**src/rtl/load_align_split.sv**
```systemverilog
// rtl/load_align_split.sv - load data unit: aligned memory reads, boundary split, byte extract and extend
package load_align_split_pkg;
    typedef enum logic [1:0] {
        BYTE        = 2'd0,
        HALF_WORD   = 2'd1,
        WORD        = 2'd2,
        DOUBLE_WORD = 2'd3
    } mem_access_size_t;
endpackage

module load_align_split
    import load_align_split_pkg::*;
#(
    parameter int DATA_W         = 64,
    parameter int ADDR_W         = 64,
    parameter bit ALLOW_MISALIGN = 1'b1
) (
    input  logic              clk,
    input  logic              rst,
    input  logic              req_valid_i,
    output logic              req_ready_o,
    input  logic [ADDR_W-1:0] req_addr_i,
    input  mem_access_size_t  req_size_i,
    input  logic              req_zero_extnd_i,
    output logic              mem_req_valid_o,
    input  logic              mem_req_ready_i,
    output logic [ADDR_W-1:0] mem_req_addr_o,
    input  logic              mem_rsp_valid_i,
    input  logic [DATA_W-1:0] mem_rsp_data_i,
    input  logic              mem_rsp_err_i,
    output logic              rsp_valid_o,
    input  logic              rsp_ready_i,
    output logic [DATA_W-1:0] rsp_data_o,
    output logic              rsp_err_o,
    output logic              rsp_misalign_o
);
    localparam int B     = DATA_W / 8;
    localparam int OFF_W = $clog2(B);
    localparam logic [4:0] B_BYTES = 5'(B);

    typedef enum logic [2:0] {
        IDLE    = 3'd0,
        REQ_LO  = 3'd1,
        WAIT_LO = 3'd2,
        REQ_HI  = 3'd3,
        WAIT_HI = 3'd4,
        RESP    = 3'd5
    } state_t;

    state_t            state;
    logic [ADDR_W-1:0] base_q;
    logic [OFF_W-1:0]  off_q;
    mem_access_size_t  size_q;
    logic              zext_q;
    logic              cross_q;
    logic [DATA_W-1:0] lo_q;

    logic [OFF_W-1:0]  req_off;
    logic [ADDR_W-1:0] req_base;
    logic              req_cross;
    logic              req_illegal;

    always_comb begin
        req_off     = req_addr_i[OFF_W-1:0];
        req_base    = req_addr_i & {{(ADDR_W-OFF_W){1'b1}}, {OFF_W{1'b0}}};
        req_cross   = (5'(req_off) + (5'd1 << req_size_i)) > B_BYTES;
        req_illegal = (DATA_W == 32) && (req_size_i == DOUBLE_WORD);
    end

    // Shift the {hi,lo} window down to the addressed byte, then sign/zero fill above the field.
    function automatic logic [DATA_W-1:0] extract(
        input logic [DATA_W-1:0] hi,
        input logic [DATA_W-1:0] lo,
        input logic [OFF_W-1:0]  off,
        input mem_access_size_t  sz,
        input logic              zext
    );
        logic [2*DATA_W-1:0] sh;
        logic [DATA_W-1:0]   res;
        logic                msb;
        int                  nbits;
        sh    = {hi, lo} >> {off, 3'b000};
        nbits = 8 << sz;
        msb   = 1'b0;
        for (int i = 0; i < DATA_W; i++) begin
            if (i == nbits - 1) msb = sh[i];
        end
        for (int i = 0; i < DATA_W; i++) begin
            res[i] = (i < nbits) ? sh[i] : (!zext && msb);
        end
        return res;
    endfunction

    always_ff @(posedge clk) begin
        if (rst) begin
            state           <= IDLE;
            req_ready_o     <= 1'b1;
            mem_req_valid_o <= 1'b0;
            mem_req_addr_o  <= '0;
            rsp_valid_o     <= 1'b0;
            rsp_data_o      <= '0;
            rsp_err_o       <= 1'b0;
            rsp_misalign_o  <= 1'b0;
            base_q          <= '0;
            off_q           <= '0;
            size_q          <= BYTE;
            zext_q          <= 1'b0;
            cross_q         <= 1'b0;
            lo_q            <= '0;
        end else begin
            case (state)
                IDLE: begin
                    if (req_valid_i) begin
                        base_q      <= req_base;
                        off_q       <= req_off;
                        size_q      <= req_size_i;
                        zext_q      <= req_zero_extnd_i;
                        cross_q     <= req_cross;
                        req_ready_o <= 1'b0;
                        if (req_illegal || (req_cross && !ALLOW_MISALIGN)) begin
                            state          <= RESP;
                            rsp_valid_o    <= 1'b1;
                            rsp_data_o     <= '0;
                            rsp_err_o      <= 1'b1;
                            rsp_misalign_o <= 1'b1;
                        end else begin
                            state           <= REQ_LO;
                            mem_req_valid_o <= 1'b1;
                            mem_req_addr_o  <= req_base;
                        end
                    end
                end
                REQ_LO: begin
                    if (mem_req_ready_i) begin
                        mem_req_valid_o <= 1'b0;
                        state           <= WAIT_LO;
                    end
                end
                WAIT_LO: begin
                    if (mem_rsp_valid_i) begin
                        lo_q <= mem_rsp_data_i;
                        if (mem_rsp_err_i) begin
                            state          <= RESP;
                            rsp_valid_o    <= 1'b1;
                            rsp_data_o     <= '0;
                            rsp_err_o      <= 1'b1;
                            rsp_misalign_o <= 1'b0;
                        end else if (cross_q) begin
                            state           <= REQ_HI;
                            mem_req_valid_o <= 1'b1;
                            mem_req_addr_o  <= base_q + ADDR_W'(B);
                        end else begin
                            state          <= RESP;
                            rsp_valid_o    <= 1'b1;
                            rsp_data_o     <= extract('0, mem_rsp_data_i, off_q, size_q, zext_q);
                            rsp_err_o      <= 1'b0;
                            rsp_misalign_o <= 1'b0;
                        end
                    end
                end
                REQ_HI: begin
                    if (mem_req_ready_i) begin
                        mem_req_valid_o <= 1'b0;
                        state           <= WAIT_HI;
                    end
                end
                WAIT_HI: begin
                    // The hi beat feeds the merge directly; lo_q holds the first beat.
                    if (mem_rsp_valid_i) begin
                        state          <= RESP;
                        rsp_valid_o    <= 1'b1;
                        rsp_misalign_o <= 1'b0;
                        if (mem_rsp_err_i) begin
                            rsp_data_o <= '0;
                            rsp_err_o  <= 1'b1;
                        end else begin
                            rsp_data_o <= extract(mem_rsp_data_i, lo_q, off_q, size_q, zext_q);
                            rsp_err_o  <= 1'b0;
                        end
                    end
                end
                RESP: begin
                    if (rsp_ready_i) begin
                        state          <= IDLE;
                        rsp_valid_o    <= 1'b0;
                        rsp_data_o     <= '0;
                        rsp_err_o      <= 1'b0;
                        rsp_misalign_o <= 1'b0;
                        req_ready_o    <= 1'b1;
                    end
                end
                default: begin
                    state           <= IDLE;
                    req_ready_o     <= 1'b1;
                    mem_req_valid_o <= 1'b0;
                    rsp_valid_o     <= 1'b0;
                end
            endcase
        end
    end
endmodule

```
**config.mk**
```make
export PLATFORM = asap7
export DESIGN_NAME = load_align_split
export DESIGN_NICKNAME = d
export VERILOG_FILES = /design/src/rtl/load_align_split.sv
export SDC_FILE = /design/constraint.sdc
export NUM_CORES = 1
export LEC_CHECK = 0
export BUFFER_PORTS_ARGS = -buffer_cell BUFx2_ASAP7_75t_R
export CORE_ASPECT_RATIO = 1.1
export CORE_MARGIN = 2.5
export CORE_UTILIZATION = 60
export CORNER = WC
export DETAILED_ROUTE_END_ITERATION = 10
export HOLD_SLACK_MARGIN = 2.0
export PLACE_DENSITY_LB_ADDON = 0.3
export SLEW_MARGIN = 20
export SYNTH_ARGS = -nofsm -noshare
export SYNTH_HDL_FRONTEND = slang
export SYNTH_SLANG_ARGS = --single-unit
export TNS_END_PERCENT = 100
```
**constraint.sdc**
```tcl
# times in ps, capacitances in fF
create_clock -name clk -period 2130 [get_ports clk]
set_input_delay 426 -clock clk [delete_from_list [all_inputs] [get_ports clk]]
set_output_delay 426 -clock clk [all_outputs]
set_load 10 [all_outputs]
```
Yosys cells after proc, flatten, opt, wreduce, memory -nomap -nowiden
Cells that the tools add are included.
{ "op_classes": {"n_bitwise": 3, "muxes": 311, "n_shift": 4, "eq_ne": 78, "add_sub_neg": 3, "reduce_logical": 19, "magnitude_cmp": 65} }
{ "ops": {"columns": ["cell", "count"], "rows": [
  ["$eq A7 B32 Y1 const A", 32],
  ["$lt A7 B32 Y1 const A", 32],
  ["$mux W64", 10],
  ["$eq A6 B32 Y1 const A", 16],
  ["$lt A6 B32 Y1 const A", 16],
  ["$mux W1", 285],
  ["$eq A5 B32 Y1 const A", 8],
  ["$lt A5 B32 Y1 const A", 8],
  ["$pmux W64 S3", 1],
  ["$eq A4 B32 Y1 const A", 4],
  ["$lt A4 B32 Y1 const A", 4],
  ["$pmux W64 S2", 1],
  ["$shr A128 B6 Y64", 1],
  ["$add A64 B4 Y64 const B", 1],
  ["$eq A3 B32 Y1 const A", 2],
  ["$lt A3 B32 Y1 const A", 2],
  ["$shr A64 B6 Y64", 1],
  ["$eq A2 B32 Y1 const A", 1],
  ["$logic_not A32 Y1", 1],
  ["$lt A1 B32 Y1 const A", 1],
  ["$lt A2 B32 Y1 const A", 1],
  ["$shl A4 B2 Y32 const A", 1],
  ["$sub A32 B2 Y32 const B", 1],
  ["$mux W3", 8],
  ["other kinds (25)", 45]
]} }
{ "word_totals": {"in_bits": 138, "out_inout_bits": 133, "reg_bits": 268, "wordCells": 497} }

Longest topological paths before layout
Gate-level depths: netlist (run 1).
{ "depth": {"ltp_word": 78, "mapped_depth": 12, "depth_no_buf": 8} }

Worst setup path after synthesis (run 1)
Ideal clock, no wire load.
{ "synth_path": {"path_type": "input to register", "startpoint": "in mem_rsp_err_i", "endpoint": "reg rsp_data_o[40]", "path_buffers": 2, "path_stages": 10, "setup_time_ps": 30.0, "setup_slack_ps": 1278.6, "t_arrival_ps": 821.4, "t_required_ps": 2100.0, "path_cell_list": "BUFx2 NOR2x1 AND3x1 OR2x2 AO221x1 OR4x1 BUFx2 AO21x1 OA21x2 NAND2x1"} }
{ "synth_via": {"elab_chain_cells": 3, "word_cells_on_any_way": 7, "cone_classes": "eq/ne (1); mux (5); reduce/logical (1)"} }
{ "synth_rtl": {"columns": ["item", "line_no", "text"], "rows": [
  ["from (decl)", "30", "input logic mem_rsp_err_i,"],
  ["$mux W64 (on tied branches)", "142, 173", null],
  ["$mux W64 (on tied branches)", "140, 169", null],
  ["$pmux W64 S3", "111", "case (state)"],
  ["to (signal assigned)", "155", "rsp_data_o <= extract('0, mem_rsp_data_i, off_q, size_q, zext_q);"],
  ["to (signal assigned)", "177", "rsp_data_o <= extract(mem_rsp_data_i, lo_q, off_q, size_q, zext_q);"],
  ["to (decl)", "33", "output logic [DATA_W-1:0] rsp_data_o,"]
]} }
Several ways; a longest one is shown, not always the timed one. The select of a mux whose other input is x is not followed.
A chain may end at the register's enable or synchronous reset.

Worst setup path in the final report (run 1)
{ "layout_path": {"startpoint": "in mem_rsp_err_i", "endpoint": "reg rsp_data_o[27]"} }
Same word-level chain as after synthesis.

==> results.md, run 1 <==
- LEAKAGE: about 3600 nW
- Number of inserted diodes: 0
- Number of setup buffers added after CTS: 0
- CTS tree: built
- Initial Util: 0.608
- Remaining Overflow, GRT: 0
- Buffers on Ports: approximately 270
- Hold Path Stages: 1
- Count leader, synth: BUFx2
- Fin. Hold Viols: 0
- Via count: 21700
- Sequential power share: 0.360
- Sw power: 152 µW
- Pin count of the biggest net entering global routing: 110
- Longest Clk Path Bufs: 3
- Clock Tree Root: BUFx8
- Worst Hold End: rsp_data_o[23]
- Crit Path Class: in -> reg
- CP Data Arrival Time: 1052 ps
- Clock-pin slew on the worst setup and hold paths: 22 ps
- Post-Syn Area per Cell: 0.115 µm²
- CTS resizes: 0
- Crit-path slowest cell: BUFx2
- Post-synth top area share: 0.283
- Final Max Tran Viols: 0
- Largest area contributor in the netlist: DFFHQNx1
- Setup Viol. Count Final: 0
- Worst hold path type: reg -> reg
- Period utilization: 0.445
- Max-Cap Viols: 0
- Die outline height: 27.4 µm
- Chip width: between 20 and 30 µm
- Area growth, synth to finish: 3.62%
- I/O pins: 271
- Initial DRC count: 750
- Vias per Instance: 8.72
- Post-synth top cells: BUFx2 (359), OA211x2 (303), DFFHQNx1 (264), AO21x1 (242), NAND2x1 (233)
- Hold slack: 76.1 ps
- CP delay by family, top: simple AND/OR/NAND/NOR gates
- Filler instances: 2450
- Ys flop type: DFFHQNx1
- Maximum vdd ir drop: 0.00122 V
- Critical Path RT: 2235 ps
- CP Cell Sequence: BUFx2 -> NOR2x1 -> AND3x1 -> OR2x2 -> AO221x1 -> OR3x1 -> BUFx2 -> AO21x1 -> OAI21x1
- Worst r2r dst: mem_req_addr_o[12]
- GRT Resource Usage Total: 0.124
- H-Tree Depth: 1
- Max incr delay on CP: 149 ps
- Cell variety after synth: 40
- Reg-to-reg setup timing slack: 1249 ps
- Post-route minimum period: between 900 and 1000 ps
- Core area: 448 µm²
- Seq. cell area: 77.1 µm²
- GP Congestion: between 0.6 and 0.7
- DRC viols: 0
- Async set-reset flop share out of synthesis: 0
- YS warnings: 1
- First-pass GRT wire length: 11000 µm
- Clock Latency Late Sink: approximately 120 ps
- Hpwl dp: 5640 µm
- Vias in the first global route: 19000
- Synthesized area: 272 µm²
- Max_slew headroom: 0.144
- Status: finished, final reports clean
- CP Launch Type: primary input
- Antenna Nets Post-Route: 0
- Unrepaired setup endpoints after global routing: no
- Crit path buf inv count: 2
- Crit path top cell by count: BUFx2
- Final WL: 7560 µm
- Hold path startpoint: rsp_data_o[23]
- # nets final: around 2500
- Worst Reg-to-Reg Cells: 8
- CTS Sinks: approximately 260
- Clk pwr share: 0.228
- Post-CTS Hold Fix Bufs: 0
- Worst reg2reg startpoint: state[2]
- TritonCTS Buffers: 17
- Internal power: 259 µW
- Syn Inst Count: 2366
- PwrDens: 1470 nW/µm²
- Combinational fraction of design power: 0.413
- Register area share after synthesis: 0.283
- WL per Instance: about 3 µm
- Setup TNS: 0 ps
- Sw Ratio: 0.366
- Max frequency: 1060 MHz
- Share of cells above drive strength 1: 0.414
- Die ar.: between 600 and 700 µm²
- Slew @ Worst Pin: between 200 and 300 ps
- Area of the multi-input gates: 159 µm²
- Initial DRT Pass Iterations: 4
- CP endpoint kind: flop
- Synth Register Bits: around 260
- Worst Path Max Fanout: 35
- Synth area leaders: DFFHQNx1 (28%), OA211x2 (13%), BUFx2 (9.6%)
- Skew final: 12.1 ps
- Cell row count: 82
-- flip-flops by register name, indices dropped and copies added, names as in the netlist --
name             count
base_q              61
cross_q              1
lo_q                64
mem_req_addr_o      61
mem_req_valid_o      1
off_q                3
req_ready_o          1
rsp_data_o          64
rsp_err_o            1
rsp_valid_o          1
size_q               2
state                3
zext_q               1
-- worst max path at each step --
stage | from | end | slack (ps) | depth (start not counted)
after floorplan | mem_rsp_err_i | rsp_data_o[40] | 1279 | 10
after global placement | mem_rsp_err_i | rsp_data_o[40] | 1090 | 9
after detailed placement | mem_rsp_err_i | rsp_data_o[27] | 1077 | 9
after CTS | mem_rsp_err_i | rsp_data_o[27] | 1199 | 9
after global routing | mem_rsp_err_i | rsp_data_o[27] | 1162 | 9
final | mem_rsp_err_i | rsp_data_o[27] | 1183 | 9
-- metrics by stage --
step / power (mW) / utilization / std cells / worst slack [ps] / cell area [µm²]
CTS: 0.409 / 0.623 / 2485 / 1199 / 279
floorplan: 0.302 / - / 2369 / 1279 / 273
finish: 0.414 / 0.630 / 2495 / 1183 / 282
detailed placement: 0.318 / 0.607 / 2458 / 1077 / 272
global route: 0.423 / 0.630 / 2495 / 1162 / 282
global placement: 0.317 / 0.607 / 2456 / 1090 / 272
-- routing by layer --
metal  GRT usage  up-vias  wire length (µm)
M1             -     7996                 -
M2         0.244    11800              2310
M3         0.255     1711              3630
M4        0.0554      256              1120
M5        0.0501        4               490
M6             0        2                 0
M7             0        -                 7
-- cell families after synthesis --
group / count (synthesis) / synth area share
DFF: 264 / 0.283
xor gates and xnor gates: 27 / 0.0160
and+or+nand+nor: 606 / 0.199
buffers and inverters: 585 / 0.135
AOI/OAI and AO/OA: 883 / 0.368
other: 1 / 0.000161
-- power by group through the flow --
stage | Sequential (mW) | Clock [mW] | Combinational, mW
floorplan | 0.148 | 0 | 0.154
global placement | 0.152 | 0 | 0.164
detailed placement | 0.152 | 0 | 0.166
CTS | 0.149 | 0.0941 | 0.166
global route | 0.149 | 0.0976 | 0.176
finish | 0.149 | 0.0941 | 0.171
-- final cells by class --
type	count	share of cell area
Clock buffer	25	0.0233
Clock inverter	2	0.00176
Inverter	217	0.0341
Multi-Input combinational cell	1516	0.562
Sequential cell	264	0.273
Tap cell	164	0.0169
Tie cell	4	0.000620
Timing Repair Buffer	303	0.0881
-- placed cells by master (no fill, tap or decap), drive strengths merged --
master / Yosys / final
OR2: 44 / 44
OA211: 303 / 303
OA21: 97 / 97
OA31: 1 / 1
NOR2: 59 / 59
AO32: 3 / 3
AOI221: 10 / 10
OA33: 7 / 7
CKINVDC: 0 / 1
OAI21: 44 / 44
AO211: 1 / 1
NAND2: 233 / 233
XNOR2: 14 / 14
OR3: 84 / 84
AND2: 126 / 126
AOI21: 58 / 58
XOR2: 13 / 13
AO221: 23 / 23
NOR3: 1 / 1
AND3: 17 / 17
AO21: 242 / 242
OR4: 28 / 28
DFFHQN: 264 / 264
TIELO: 1 / 4
BUF: 368 / 328
OAI22: 29 / 29
INV: 217 / 218
OA22: 8 / 8
AO22: 18 / 18
AO31: 1 / 1
OR5: 10 / 10
AOI211: 37 / 37
AND4: 4 / 4
AOI22: 1 / 1
Power figures use the tool's default switching activity.
==> run 2: changes to the inputs <==
==> constraint.sdc (replaced) <==
# times in ps, capacitances in fF
create_clock -name clk -period 880 [get_ports clk]
set_input_delay 176 -clock clk [delete_from_list [all_inputs] [get_ports clk]]
set_output_delay 176 -clock clk [all_outputs]
set_load 10 [all_outputs]
==> run 2 against run 1 <==
Cell count is 0.28% higher; sequential power increased by 140%; clock power increased by 140%; critical path depth fell by 1; sequential share of layout area increased by 0.10 points; sequential cell count did not move; global-route usage barely moved; critical endpoint is now mem_req_addr_o[63].
==> results.md, run 2 (same netlist as run 1, synthesis figures left out) <==
- Status: finished, final reports clean
- Sw power: 371 µW
- H-Tree Depth: 1
- Die ar.: 692 µm²
- Share of cells above drive strength 1: 0.416
- CP endpoint kind: flop
- Setup Viol. Count Final: 0
- Setup TNS: 0 ps
- Worst Path Max Fanout: 10
- Max frequency: between 1000 and 1500 MHz
- CP Launch Type: flop
- Via count: ~21000
- Maximum vdd ir drop: 0.00208 V
- Cell row count: 82
- Number of inserted diodes: 0
- Clk pwr share: 0.227
- CTS tree: built
- Worst hold path type: reg -> reg
- Worst r2r dst: mem_req_addr_o[63]
- Pin count of the biggest net entering global routing: 107
- Clock-pin slew on the worst setup and hold paths: 25 ps
- Period utilization: 0.882
- Combinational fraction of design power: 0.410
- Initial DRT Pass Iterations: 7
- Initial DRC count: 687
- Slew @ Worst Pin: 277 ps
- Crit Path Class: reg -> reg
- Antenna Nets Post-Route: 0
- Setup ws final: between 100 and 150 ps
- Most frequent cells in the layout: OA211x2 (303), BUFx2 (283), DFFHQNx1 (261)
- Fin. Hold Viols: 0
- Clock Tree Root: BUFx8
- Worst Hold End: rsp_data_o[27]
- First-pass GRT wire length: 11000 µm
- CTS Sinks: 264
- Placed cell count: 2466
- Vias per Instance: about 8.6
- DP Worst Slack: between 100 and 150 ps
- Chip width: 25.3 µm
- Critical Path RT: 971 ps
- Area growth, synth to finish: 3.22%
- TritonCTS Buffers: 17
- Sw Ratio: 0.375
- CTS resizes: 0
- Final Max Tran Viols: 0
- Hold path startpoint: rsp_data_o[27]
- I/O pins: 271
- Max-Cap Viols: 0
- Top flop regs: lo_q: 64 flops, rsp_data_o: 64 flops
- Hpwl dp: 5690 µm
- Internal power: just over 600 µW
- Sequential power share: 0.362
- Remaining Overflow, GRT: 0
- Skew final: 15.4 ps
- M3 wire len: 3580 µm
- Buffers on Ports: 266
- PwrDens: 3520 nW/µm²
- # nets final: 2465
- Number of setup buffers added after CTS: 0
- Max_slew headroom: 0.135
- LEAKAGE: 3570 nW
- Reg-to-reg setup timing slack: 104 ps
- Post-CTS Hold Fix Bufs: 0
- M4 wire len: 1100 µm
- Hold Path Stages: 1
- CP Data Arrival Time: 867 ps
- WL per Instance: 2.98 µm
- Final WL: 7470 µm
- Post-route minimum period: 776 ps
- M2 wire length: 2270 µm
- Core area: between 400 and 500 µm²
- GRT Resource Usage Total: 0.124
- Vias in the first global route: 19100
- Die outline height: 27.4 µm
- Clock Latency Late Sink: 130 ps
- Initial Util: 0.608
- GP Congestion: 0.619
- DRC viols: 0
- Worst Reg-to-Reg Cells: 8
- Unrepaired setup endpoints after global routing: no
- Longest Clk Path Bufs: 3
- Post-route insts no fill: 2502
- Worst reg2reg startpoint: base_q[6]
- Most common cell after layout, fill and taps aside: OA211x2
-- run 2: changes by cell type in the layout (fill, tap and decap cells not counted), sizes merged --
cell / before / now
INV: 218 / 222
BUF: 328 / 330
CKINVDC: 1 / 2
-- run 2: layout make-up --
| type | count | area (µm²) |
|---|---|---|
| fill | 2375 | 167 |
| multi-input combinational | 1516 | 159 |
| sequential | 264 | 77.1 |
| timing repair buffer | 307 | 23.6 |
| inverter | 217 | 9.64 |
| clock buffer | 23 | 6.04 |
| tap | 164 | 4.78 |
| clock inverter | 7 | 1.24 |
| tie | 4 | 0.175 |
-- run 2: how the worst max path moves through the flow --
stage                     startpoint            endpoint  slack, ps  cells after the start
after floorplan            base_q[6]  mem_req_addr_o[57]        178                     11
after global placement     base_q[6]  mem_req_addr_o[63]        130                      8
after detailed placement   base_q[6]  mem_req_addr_o[63]        125                      8
after CTS                  base_q[6]  mem_req_addr_o[63]        111                      8
after global routing       base_q[6]  mem_req_addr_o[63]         88                      8
final                      base_q[6]  mem_req_addr_o[63]        104                      8
-- run 2: metrics by stage --
step,utilization,cell area (µm²),power (mW),hold WS [ps]
4_1_cts,0.626,281,0.986,76.9
6_report,0.627,281,0.990,76.4
5_1_grt,0.627,281,1.02,78.1
3_3_place_gp,0.609,273,0.765,76.2
2_1_floorplan,-,273,0.726,74.1
3_5_place_dp,0.609,273,0.768,76.8
-- run 2: critical path, cell delays in order (launching register included) --
cell and delay [ps]:
DFFHQNx1 102, OR5x2 111, OR4x1 102, OR5x1 132
OR4x2 104, OR4x2 84, OR2x2 44, XNOR2x1 32
OAI22x1 21
-- run 2: per-layer routing --
metal,vias up,part of all wire,GRT usage
M1,8008,-,-
M2,11500,0.30,0.244
M3,1674,0.48,0.254
M4,260,0.15,0.0535
M5,2,0.070,0.0527
M6,0,0,0
M7,-,0,0
-- run 2: power by group through the flow --
stage / combinational [mW] / clock, mW / sequential [mW]
floorplan: 0.368 / 0 / 0.358
global placement: 0.398 / 0 / 0.367
detailed placement: 0.401 / 0 / 0.367
CTS: 0.402 / 0.225 / 0.358
global route: 0.421 / 0.234 / 0.360
finish: 0.406 / 0.225 / 0.358
==> run 3: changes to the inputs <==
--- a/config.mk
+++ b/config.mk
@@ -11,6 +11,7 @@
 export CORE_UTILIZATION = 60
 export CORNER = WC
 export DETAILED_ROUTE_END_ITERATION = 10
+export GPL_TIMING_DRIVEN = 0
 export HOLD_SLACK_MARGIN = 2.0
 export PLACE_DENSITY_LB_ADDON = 0.3
 export SLEW_MARGIN = 20
==> run 3 against run 2 <==
Clock skew is 0.77 ps higher; total power is 4.2% higher; first-iteration DRC count is 0.44% higher; critical path type unchanged; largest cell class unchanged.
==> results.md, run 3 (same netlist as run 1, synthesis figures left out) <==
- Area of the multi-input gates: around 160 µm²
- Period utilization: 0.859
- Hpwl dp: 7410 µm
- Remaining Overflow, GRT: 0
- Most frequent cells in the layout: BUFx2 (625), OA211x2 (303), DFFHQNx1 (264)
- Via count: 24100
- Cell row count: 82
- Initial DRC count: 690
- TritonCTS Buffers: 16
- # nets final: 2789
- Pin count of the biggest net entering global routing: 24
- Status: finished, final reports clean
- Number of setup buffers added after CTS: 0
- Post-route minimum period: 756 ps
- Clock-pin slew on the worst setup and hold paths: 25 ps
- Chip width: about 25 µm
- Longest Clk Path Bufs: 3
- DRC viols: 0
- GP Congestion: 0.715
- CP Data Arrival Time: 850 ps
- Worst Path Max Fanout: 10
- Post-route design area: between 300 and 400 µm²
- Max-Cap Viols: 0
- Area growth, synth to finish: 11.2%
- CTS Sinks: around 260
- I/O pins: 271
- LEAKAGE: 4010 nW
- Die outline height: between 20 and 30 µm
- Critical Path RT: a little under 1000 ps
- Worst hold path type: reg -> reg
- CP endpoint kind: flop
- Buffers on Ports: between 200 and 300
- Initial DRT Pass Iterations: 4
- Clock Latency Late Sink: 131 ps
- Antenna Nets Post-Route: 0
- H-Tree Depth: 1
- Die ar.: 692 µm²
- WL per Instance: 3.20 µm
- PwrDens: around 3400 nW/µm²
- Final WL: 9050 µm
- Setup Viol. Count Final: 0
- Overall power: 1.03 mW
- Unrepaired setup endpoints after global routing: no
- Number of inserted diodes: 0
- Top flop regs: lo_q: 64 flops, rsp_data_o: 64 flops
- First-pass GRT wire length: 12800 µm
- Clock Tree Root: BUFx8
- Post-route insts no fill: 2824
- Share of cells above drive strength 1: 0.484
- CTS resizes: 0
- Filler instances: between 2000 and 2500
- Fin. Hold Viols: 0
- Crit Path Class: reg -> reg
- CP Cell Sequence: OR5x2 -> OR4x1 -> BUFx6f -> OR5x1 -> BUFx6f -> OR4x2 -> OR4x2 -> OR2x2 -> XNOR2x1 -> OAI22x1
- CTS tree: built
- Initial Util: 0.608
- Max incr delay on CP: 110 ps
- Vias per Instance: 8.55
- Final Max Tran Viols: 0
- CP Launch Type: flop
- Crit-path slowest cell: DFFHQNx1
- Core area: 448 µm²
- Max frequency: between 1000 and 1500 MHz
- Most common cell after layout, fill and taps aside: BUFx2
- Slew @ Worst Pin: 157 ps
- Seq. cell area: 77.0 µm²
- Post-CTS Hold Fix Bufs: 0
- Max_slew headroom: 0.510
- Vias in the first global route: 21400
- GRT Resource Usage Total: 0.149
- Maximum vdd ir drop: 0.00229 V
- Hold slack: 76.1 ps
- DP Area: 297 µm²
- Setup TNS: 0 ps
- Placed cell count: roughly 2800
- Skew final: 16.1 ps
## run 3: area by class of cell
class	count	area share
tap	164	0.0158
tie	4	0.000577
clock inverter	5	0.00245
buffer	368	0.0898
clock buffer	22	0.0189
inverter	217	0.0313
timing repair buffer	264	0.0635
multi-input combinational	1516	0.524
sequential	264	0.254
## run 3: per-layer routing
metal,part of all wire,wire [µm],track usage,vias up
M1,-,-,-,8653
M4,0.17,1510,0.0692,464
M3,0.47,4260,0.309,2399
M7,0.00044,4,0,-
M2,0.28,2500,0.277,12600
M5,0.085,767,0.0744,12
M6,0.00066,6,0,6
## run 3: worst max-delay path: cells and delay by family, from the launching register on
family,cells,cell delay [ps]
compound gates,1,23
simple gates,6,472
buf+inv,2,76
xor+xnor,1,33
flops,1,110
## run 3: worst paths after layout
kind / from / slack [ps] / end / cells after the start
hold reg to reg: rsp_data_o[21] / 76 / rsp_data_o[21] / 1
setup reg to reg: base_q[3] / 124 / mem_req_addr_o[63] / 10
setup / recovery: base_q[3] / 124 / mem_req_addr_o[63] / 10
hold / removal: rsp_data_o[21] / 76 / rsp_data_o[21] / 1
## run 3: power by group
group          switching [mW]  leakage, nW  internal, mW
Sequential             0.0230          705         0.329
Combinational           0.269         3180         0.195
Clock                   0.103          132         0.109
Total                   0.395         4010         0.633
## run 3: through the flow
stage / setup slack [ps] / util
after global routing: 116 / 0.676
after global placement: 139 / 0.662
after detailed placement: 139 / 0.662
after CTS: 130 / 0.676
after floorplan: 178 / -
final: 124 / 0.676
